--- config.mk ---
export PLATFORM = asap7
export DESIGN_NAME = cdc_hs_rx
export DESIGN_NICKNAME = d
export VERILOG_FILES = /design/src/rtl/cdc_hs_rx.sv
export SDC_FILE = /design/constraint.sdc
export NUM_CORES = 1
export LEC_CHECK = 0
export BUFFER_PORTS_ARGS = -buffer_cell BUFx3_ASAP7_75t_R
export CAP_MARGIN = 20
export CORE_ASPECT_RATIO = 1.1
export CORE_MARGIN = 1
export CORE_UTILIZATION = 45
export CORNER = BC
export DETAILED_ROUTE_END_ITERATION = 8
export PLACE_DENSITY = 0.79
export RECOVER_POWER = 50
export SYNTH_ARGS = -nofsm -noshare
export SYNTH_HDL_FRONTEND = slang
export SYNTH_SLANG_ARGS = --single-unit
--- constraint.sdc ---
# times in ps, capacitances in fF
create_clock -name clk_dst -period 190 [get_ports clk_dst]
set_input_delay 57 -clock clk_dst [delete_from_list [all_inputs] [get_ports clk_dst]]
set_output_delay 57 -clock clk_dst [all_outputs]
set_load 10 [all_outputs]
--- src/rtl/cdc_hs_rx.sv ---
// Receive end of a 4-phase req/ack handshake: synchronizes the source's level
// request, captures the held word into a one-entry valid/ready buffer, and returns ack.
module cdc_hs_rx #(
    parameter int WIDTH       = 8,
    parameter int SYNC_STAGES = 2,
    parameter int CNT_WIDTH   = 16
) (
    input  logic                 clk_dst,
    input  logic                 async_reset,
    input  logic                 req_async,
    input  logic [WIDTH-1:0]     data_async,
    output logic                 ack_async,
    output logic                 dst_valid,
    output logic [WIDTH-1:0]     dst_data,
    input  logic                 dst_ready,
    output logic [CNT_WIDTH-1:0] xfer_count
);

    typedef enum logic {
        IDLE     = 1'b0,
        WAIT_LOW = 1'b1
    } state_t;

    state_t                 r_state;
    state_t                 w_state_nxt;
    logic [SYNC_STAGES-1:0] r_sync;
    logic                   r_ack;
    logic                   r_valid;
    logic [WIDTH-1:0]       r_data;
    logic [CNT_WIDTH-1:0]   r_cnt;

    logic w_req_s;
    logic w_pop;
    logic w_buf_free;
    logic w_capture;
    logic w_ack_nxt;

    // Only the request crosses domains; data_async is sampled solely once req_s is high.
    always_ff @(posedge clk_dst or negedge async_reset) begin
        if (!async_reset) r_sync <= '0;
        else              r_sync <= {r_sync[SYNC_STAGES-2:0], req_async};
    end

    assign w_req_s    = r_sync[SYNC_STAGES-1];
    assign w_pop      = r_valid && dst_ready;
    assign w_buf_free = !r_valid || w_pop;

    always_ff @(posedge clk_dst or negedge async_reset) begin
        if (!async_reset) begin
            r_state <= IDLE;
            r_ack   <= 1'b0;
        end else begin
            r_state <= w_state_nxt;
            r_ack   <= w_ack_nxt;
        end
    end

    always_comb begin
        w_state_nxt = r_state;
        w_ack_nxt   = r_ack;
        w_capture   = 1'b0;
        case (r_state)
            IDLE: begin
                // Holding ack low while the buffer is full is the backpressure path.
                if (w_req_s && w_buf_free) begin
                    w_capture   = 1'b1;
                    w_ack_nxt   = 1'b1;
                    w_state_nxt = WAIT_LOW;
                end
            end
            WAIT_LOW: begin
                if (!w_req_s) begin
                    w_ack_nxt   = 1'b0;
                    w_state_nxt = IDLE;
                end
            end
            default: begin
                w_ack_nxt   = 1'b0;
                w_state_nxt = IDLE;
            end
        endcase
    end

    always_ff @(posedge clk_dst or negedge async_reset) begin
        if (!async_reset) begin
            r_valid <= 1'b0;
            r_data  <= '0;
            r_cnt   <= '0;
        end else if (w_capture) begin
            r_valid <= 1'b1;
            r_data  <= data_async;
            r_cnt   <= r_cnt + CNT_WIDTH'(1);
        end else if (w_pop) begin
            r_valid <= 1'b0;
        end
    end

    assign ack_async  = r_ack;
    assign dst_valid  = r_valid;
    assign dst_data   = r_data;
    assign xfer_count = r_cnt;

endmodule

==> results of run 1 <==
==> metal layers <==
metal / GRT usage / part of all wire / vias to the layer above
M1: - / - / 510
M2: 0.130 / 0.36 / 709
M3: 0.121 / 0.48 / 81
M4: 0.0359 / 0.12 / 14
M5: 0.0258 / 0.042 / 0
M6: 0 / 0 / 0
M7: 0 / 0 / -
==> final cells by class <==
class | count | area, µm²
multi-input cells | 61 | 6.72
fillers | 209 | 14.5
tie cells | 29 | 1.27
repair buffers | 52 | 4.81
flip-flops and latches | 29 | 11.0
well taps | 50 | 1.46
clock buffers | 8 | 0.904
inverters | 29 | 1.28
==> synthesized netlist by cell type <==
| cell | n | area (µm²) |
|---|---|---|
| BUFx2 | 3 | 0.219 |
| AND2x2 | 11 | 0.962 |
| INVx1 | 29 | 1.27 |
| AOI21x1 | 1 | 0.117 |
| BUFx6f | 1 | 0.146 |
| DFFASRHQNx1 | 29 | 11.0 |
| OR3x1 | 7 | 0.612 |
| OAI21x1 | 2 | 0.233 |
| OR3x4 | 1 | 0.131 |
| OR4x1 | 8 | 0.816 |
| OR4x2 | 1 | 0.117 |
| XNOR2x1 | 7 | 1.22 |
| AO21x1 | 11 | 0.962 |
| NAND2x1 | 1 | 0.0875 |
| OR2x2 | 2 | 0.175 |
| TIEHIx1 | 1 | 0.0437 |
| NOR2x1 | 1 | 0.0875 |
| OR5x1 | 1 | 0.117 |
| XNOR2x2 | 6 | 0.962 |
| OA211x2 | 1 | 0.117 |
==> registers in the layout (all words and copies together), names as in the netlist <==
register / count
ack_async: 1
r_sync: 2
dst_data: 8
dst_valid: 1
r_state: 1
xfer_count: 16
==> metrics by stage <==
step,setup WS (ps),hold WS (ps),instances
5_1_grt,-0.904,14.0,258
4_1_cts,0.640,15.2,252
2_1_floorplan,8.88,30.8,152
3_5_place_dp,-6.70,31.3,244
3_3_place_gp,-5.92,31.0,244
6_report,1.82,16.7,258
==> layout by cell type (no fill, tap or decap), types with 2 or more instances in the layout <==
master	count
BUFx3	45
OR2x2	2
DFFASRHQNx1	29
BUFx2	8
OAI21x1	2
INVx1	28
BUFx6f	5
AO21x1	11
XNOR2x2	6
OR4x1	8
TIEHIx1	29
BUFx12	2
AND2x2	11
OR3x1	7
XNOR2x1	7
==> power by group through the flow <==
stage / Clock [µW] / Sequential (µW) / Combinational, µW
2_1_floorplan: 0 / 326 / 352
3_3_place_gp: 0 / 319 / 490
3_5_place_dp: 0 / 320 / 494
4_1_cts: 193 / 314 / 500
5_1_grt: 200 / 313 / 553
6_report: 191 / 309 / 537
==> final timing paths <==
kind,start,to,slack (ps)
max,xfer_count[1],xfer_count[8],2
min,req_async,r_sync[0],17
min in group asynchronous,async_reset,dst_data[7],33
max in group asynchronous,async_reset,r_sync[0],138
min reg2reg,r_sync[0],r_sync[1],31
max reg2reg,xfer_count[1],xfer_count[8],2
==> repair_timing <==
action | CTS | global route
pin swaps | 1 | 4
setup buffers | 0 | 6
gates resized for setup | 2 | 6
setup endpoints to repair | 2 | 7
==> cells by family after synthesis <==
| family | share of synthesized area |
|---|---|
| simple gates | 0.160 |
| buf+inv | 0.0842 |
| flops | 0.567 |
| compound gates | 0.0737 |
| xor+xnor | 0.113 |
| other cells | 0.00226 |
==> worst register-to-register path: stages (launching register included) <==
cell	delay [ps]
DFFASRHQNx1	48
OR3x1	24
OR4x2	40
BUFx3	19
OR3x1	22
XNOR2x2	22
==> metrics.yaml, run 1 <==
status:
  outcome: "completed"
route:
  wl_per_cell_um: 1.37
  via_per_inst: 5.09
  drtAntennaViolNets: 0
  wl_m3_um: 168
  route.detailed.drc: 0
  vias: 1314
  wl_m4_um: 41
  wirelength_m2_um: 127
  drtIter0Drc: 15
  drt-pass1-iter-count: 3
  drt-total-wl_um: 353
final_layout:
  area_delta_synth_final_pct: 41.5
  antenna_cells: 0
  post-route-util: 0.655
  drive_above_1_share: 0.399
  fin_nets: 219
  final_area_um2: 27.4
grt:
  grt_overflow: 0
  grt_max_degree: 30
  grt_pass1_vias: 1300
  grt_pass1_wl_um: 577
  grt_util_all_layers: 0.0634
pwr:
  vdd_drop_max_mv: 6.02
  p_seq_frac: 0.298
  p_sw_frac: 0.420
  p_per_area_mw_per_mm2: 37800
  p_comb_frac: 0.518
  p_int_uw: 602
  total_power_uw: 1040
  clkPwrFrac: 0.184
  p_leak_uw: 0.0140
  p_sw_uw: 435
clocking:
  cts_tree: "built"
  clk_pin_slew_ps: 20
  cts.sink_count: 29
  clockBufferDepth: 2
  clock_latency_ps: 36
  cts-root-buf: "BUFx2"
  cts_max_level: 2
  numCtsBuffers: 5
  postCtsHoldBufs: 0
timing:
  tightest_slew_ps: 92.4
  skew_ps: 2.79
  min_period_ps: 188
  slew_headroom: 0.711
  tns_ps: 0
  period_share: 0.990
  grt_setup_unrepaired: "yes"
  setup_viol: 0
  max_freq_mhz: 5310
  finalMaxSlewViolations: 0
  finalHoldViolations: 0
hold_path:
  whs_path_depth: 1
  hp-class: "input port to register"
setup_path:
  crit_path_top_delay_cell: "DFFASRHQNx1"
  startpoint_type: "register"
  r2r_cells: 5
  arrival_ps: 212
  worst_ep_required_time_ps: 214
  cp_max_fo: 6
  cpPeakStageDelay_ps: 48
  crit_cells: 5
  path_common_cell: "OR3x1"
  end_kind: "register"
  path_cells: "OR3x1 -> OR4x2 -> BUFx3 -> OR3x1 -> XNOR2x2"
  worstSetupPathType: "register to register"
  critPathBufInv: 1
  crit_family: "simple AND/OR/NAND/NOR gates"
floorplan:
  die_w_um: 8.26
  rows: 25
  io_pins: 38
  core_um2: 41.9
  initial_core_util: 0.463
  fp.dieH_um: 8.88
  die_area_um2: 73.4
synth:
  postSynthCellCount: 124
  synth.distinct_cells: 20
  ys_seq_area_frac: 0.567
  yosysWarnings: 1
  netlist_area_um2: 19.4
  synth-seq-cells: 29
  avgSynthCellArea_um2: 0.156
placed_design:
  gp_congestion: 0.517
  portBuffers: 37
  detailed_place_hpwl_um: 270
  dpl-instance-area_um2: 25.7
run:
  max_cap_viol_count: 0
(Power assumes the default switching activity.)
==> run 2, diff against run 1 <==
ABC_AREA = 1   (was not set)
PLACE_DENSITY = 0.78   (was 0.79)
REMOVE_ABC_BUFFERS = 1   (was not set)
==> metrics.yaml, run 2 <==
timing:
  min_period_ps: 184
  finalMaxSlewViolations: 0
  slew_headroom: 0.686
  period_share: 0.971
  tns_ps: 0
  finalHoldViolations: 0
  setup_viol: 0
  fin_ws_ps: 5.57
  tightest_slew_ps: 100
  whs_ps: 14.9
  max_freq_mhz: 5420
  skew_ps: 3.56
setup_path:
  cp_max_fo: 4
  startpoint_type: "register"
  arrival_ps: 127
  r2r_cells: 6
  end_kind: "output pin"
  worst_ep_required_time_ps: 133
  worstSetupPathType: "register to output pin"
synth:
  avgSynthCellArea_um2: 0.142
  synth_common_cells: "37 x INVx1, 29 x DFFASRHQNx1, 26 x NOR2x1"
  synth_most_common_cell: "INVx1"
  synth-seq-cells: 29
  ys_seq_area_frac: 0.478
  synthFlopType: "DFFASRHQNx1"
  postSynthCellCount: 162
  ys_top_cells_by_area: "DFFASRHQNx1 48%, NOR2x1 9.9%, INVx1 7.0%"
  yosysWarnings: 1
  yosysTopAreaCell: "DFFASRHQNx1"
  synth.distinct_cells: 17
  netlist_area_um2: 23.0
  synth-async-reset-ratio: 1.00
  yosys.area.top_type_share: 0.478
route:
  drtIter0Drc: 48
  wl_m3_um: 187
  via_per_inst: 4.98
  route.detailed.drc: 0
  wl_per_cell_um: 1.28
  topRoutingLayerUsed: "M5"
  vias: 1513
  wl_m4_um: 28
  drt-total-wl_um: 390
  wirelength_m2_um: 143
  drtAntennaViolNets: 0
  drt-pass1-iter-count: 3
pwr:
  total_power_uw: 1170
  p_leak_uw: 0.0155
  vdd_drop_max_mv: 6.53
  p_per_area_mw_per_mm2: 37700
floorplan:
  rows: 27
  io_pins: 38
  initial_core_util: 0.468
  die_area_um2: 83.8
  die_w_um: 8.82
  core_um2: 49.2
  fp.dieH_um: 9.50
grt:
  grt_pass1_vias: 1482
  grt_util_all_layers: 0.0605
  grt_overflow: 0
  grt_max_degree: 30
  grt_pass1_wl_um: 627
final_layout:
  antenna_cells: 0
  area_delta_synth_final_pct: 35.3
  fin_nets: 261
  final_area_um2: 31.1
  drive_above_1_share: 0.336
  largest_register_ff_count: 16
  final_cell_mix: "49 x BUFx3, 36 x INVx1, 29 x DFFASRHQNx1, 29 x TIEHIx1, 26 x NOR2x1"
  layout_commonest_cell: "BUFx3"
run:
  max_cap_viol_count: 0
placed_design:
  gp_congestion: 0.487
  dpl-instance-area_um2: 29.1
  detailed_place_hpwl_um: 300
  pre_cts_slack_ps: 11.5
  portBuffers: 37
hold_path:
  hp-class: "input port to register"
  whs_path_depth: 1
clocking:
  cts_max_level: 2
  cts.sink_count: 29
  clockBufferDepth: 2
  cts_tree: "built"
  numCtsBuffers: 5
  clock_latency_ps: 38
  cts-root-buf: "BUFx2"
  clk_pin_slew_ps: 25
status:
  outcome: "completed"
[run 2: cell count changes after synthesis, moves of 4 or more]
cell	before	now
XNOR2x1	7	0
NAND2x1	1	16
NOR2x2	0	4
OR3x1	7	0
NAND3x1	0	7
XNOR2x2	6	0
NOR2x1	1	26
AND2x2	11	5
XOR2x2	0	9
NOR3x1	0	6
OR4x1	8	0
INVx1	29	37
[run 2: kinds of logic (layout without fill, tap and decap cells)]
group | Yosys count | count (layout) | share of synthesized area
and+or+nand+nor | 66 | 66 | 0.307
buffers and inverters | 40 | 100 | 0.0798
DFF | 29 | 29 | 0.478
AOI/OAI and AO/OA | 17 | 17 | 0.0709
xor gates and xnor gates | 9 | 9 | 0.0627
other | 1 | 29 | 0.00190
[run 2: cell type report]
class | count | area [µm²]
tap | 54 | 1.57
clock inverter | 3 | 0.262
tie | 29 | 1.27
timing repair buffer | 54 | 4.84
fill | 270 | 18.1
multi-input combinational | 92 | 10.1
inverter | 38 | 1.69
sequential | 29 | 11.0
clock buffer | 5 | 0.365
[run 2: metrics by stage]
step	util	std cells
after floorplan	-	188
after global placement	0.592	281
after detailed placement	0.592	281
after CTS	0.617	296
after global routing	0.633	304
final	0.633	304
[run 2: per-layer routing]
metal	up-vias	global-route usage
M3	64	0.115
M2	800	0.120
M7	-	0
M1	619	-
M5	0	0.0401
M6	0	0
M4	30	0.0237
[run 2: worst max-delay path, cell delays in order, from the launching register on]
cell and delay (ps):
DFFASRHQNx1 56, INVx1 11, BUFx3 22
[run 2: what timing repair did]
action                     CTS  global route
resized for setup            0             4
hold buffers                 0             0
gates cloned                 0             0
setup endpoints to repair    7             7
setup buffers                7             8
[run 2: path summary, 6_finish.rpt]
check	startpoint	end	slack [ps]
worst max-delay path	xfer_count[6]	xfer_count[6]	6
worst min-delay path	req_async	r_sync[0]	15
worst max register to register	r_sync[1]	xfer_count[13]	19
worst min register to register	r_sync[0]	r_sync[1]	32
max in group asynchronous	async_reset	dst_data[0]	136
min in group asynchronous	async_reset	xfer_count[12]	26
[run 2: power breakdown]
group	switching, µW	internal [µW]	total, µW
logic	434	266	700
clock network	94.9	46.2	141
registers	50.1	282	333
total	579	594	1170
==> run 3, diff against run 2 <==
PLACE_DENSITY = not set   (was 0.78)
PLACE_DENSITY_LB_ADDON = 0.08   (was not set)
==> metrics.yaml, run 3 (same netlist as run 2, synthesis figures left out) <==
status:
  outcome: "completed"
clocking:
  clockBufferDepth: 2
  cts_max_level: 2
  cts_tree: "built"
  clk_pin_slew_ps: 19
  numCtsBuffers: 5
  postCtsHoldBufs: 0
  cts.sink_count: 29
  clock_latency_ps: 36
  cts-root-buf: "BUFx2"
setup_path:
  cp_max_fo: 3
  arrival_ps: 127
  rr_endpoint: "xfer_count[9]"
  startpoint: "xfer_count[2]"
  worst_ep_required_time_ps: 133
  r2r_setup_slack_ps: 9
  r2r_cells: 6
  end_kind: "output pin"
  r2r_start: "r_sync[1]"
  worstSetupPathType: "register to output pin"
  startpoint_type: "register"
hold_path:
  whs_path_depth: 1
  hold_end: "r_sync[0]"
  hp-class: "input port to register"
  hold_start: "req_async"
pwr:
  total_power_uw: 1160
  p_leak_uw: 0.0154
  vdd_drop_max_mv: 6.96
  p_per_area_mw_per_mm2: 37400
floorplan:
  die_w_um: 8.82
  io_pins: 38
  core_um2: 49.2
  fp.dieH_um: 9.50
  initial_core_util: 0.468
  die_area_um2: 83.8
  rows: 27
grt:
  grt_pass1_wl_um: 682
  grt_pass1_vias: 1647
  grt_max_degree: 30
  grt_util_all_layers: 0.0655
  grt_overflow: 0
placed_design:
  portBuffers: 37
  gp_congestion: 0.531
  detailed_place_hpwl_um: 315
timing:
  max_freq_mhz: 5430
  skew_ps: 2.58
  setup_viol: 0
  tightest_slew_ps: 99.6
  min_period_ps: 184
  finalMaxSlewViolations: 0
  grt_setup_unrepaired: "no"
  slew_headroom: 0.689
  period_share: 0.969
  finalHoldViolations: 0
route:
  drtIter0Drc: 27
  drtAntennaViolNets: 0
  vias: 1542
  via_per_inst: 5.09
  route.detailed.drc: 0
  drt-pass1-iter-count: 2
  wl_per_cell_um: 1.34
  drt-total-wl_um: 407
final_layout:
  post-route-util: 0.629
  fin_nets: 261
  layout_commonest_cell: "BUFx3"
  area_delta_synth_final_pct: 34.5
  nFillCells: 290
  largest_register_ff_count: 16
  antenna_cells: 0
  drive_above_1_share: 0.325
  final_cell_mix: "50 x BUFx3, 37 x INVx1, 29 x DFFASRHQNx1, 29 x TIEHIx1, 27 x NOR2x1"
run:
  max_cap_viol_count: 0
run 3: cell types whose count changed in the layout (fill, tap and decap cells not counted):
cell,before,now
INVx2,2,1
BUFx2,7,9
BUFx3,49,50
BUFx6f,2,1
NOR2x1,26,27
INVx5,1,0
BUFx4f,1,0
INVx4,1,0
BUFx8,0,1
INVx1,36,37
INVx3,1,0
NOR2x2,4,3
run 3: per-layer routing:
metal	part of all wire	track usage	wire length, µm	vias to the layer above
M5	0.052	0.0307	21	0
M7	0	0	0	-
M6	0	0	0	0
M2	0.32	0.113	131	822
M1	-	-	-	618
M4	0.086	0.0320	35	24
M3	0.54	0.143	219	78
run 3: per-stage QoR:
step,setup slack (ps),area [µm²],TNS (ps),hold WS (ps),std cells
after global routing,0.420,31.0,0,14.8,303
after floorplan,-5.00,24.1,-13.6,30.8,188
after CTS,0.936,30.3,0,16.4,294
after global placement,12.6,29.1,0,31.2,281
after detailed placement,10.9,29.1,0,31.3,281
final,5.81,31.0,0,18.4,303
run 3: how the worst max path moves through the flow:
stage	end	depth (start not counted)
floorplan	xfer_count[13]	6
global placement	xfer_count[4]	7
detailed placement	xfer_count[11]	8
CTS	xfer_count[14]	2
global route	xfer_count[11]	2
finish	xfer_count[2]	2
run 3: layout make-up:
class,count,area (µm²),area share
sequential,29,11.0,0.355
tie,29,1.27,0.0410
clock buffer,7,0.612,0.0198
multi-input combinational,92,10.1,0.326
inverter,38,1.68,0.0542
tap,54,1.57,0.0509
timing repair buffer,54,4.74,0.153
run 3: repair_timing:
action	CTS	global route
endpoints found under the setup margin	6	5
setup buffers	6	9
gates resized for setup	0	1
pin swaps	0	0
run 3: worst max-delay path, stage by stage (launching register included):
cell and delay (ps):
DFFASRHQNx1 53, INVx1 15, BUFx3 23
run 3: report_power, final:
group | internal, µW | switching [µW]
sequential | 283 | 53.5
clock | 65.5 | 73.7
combinational | 254 | 428
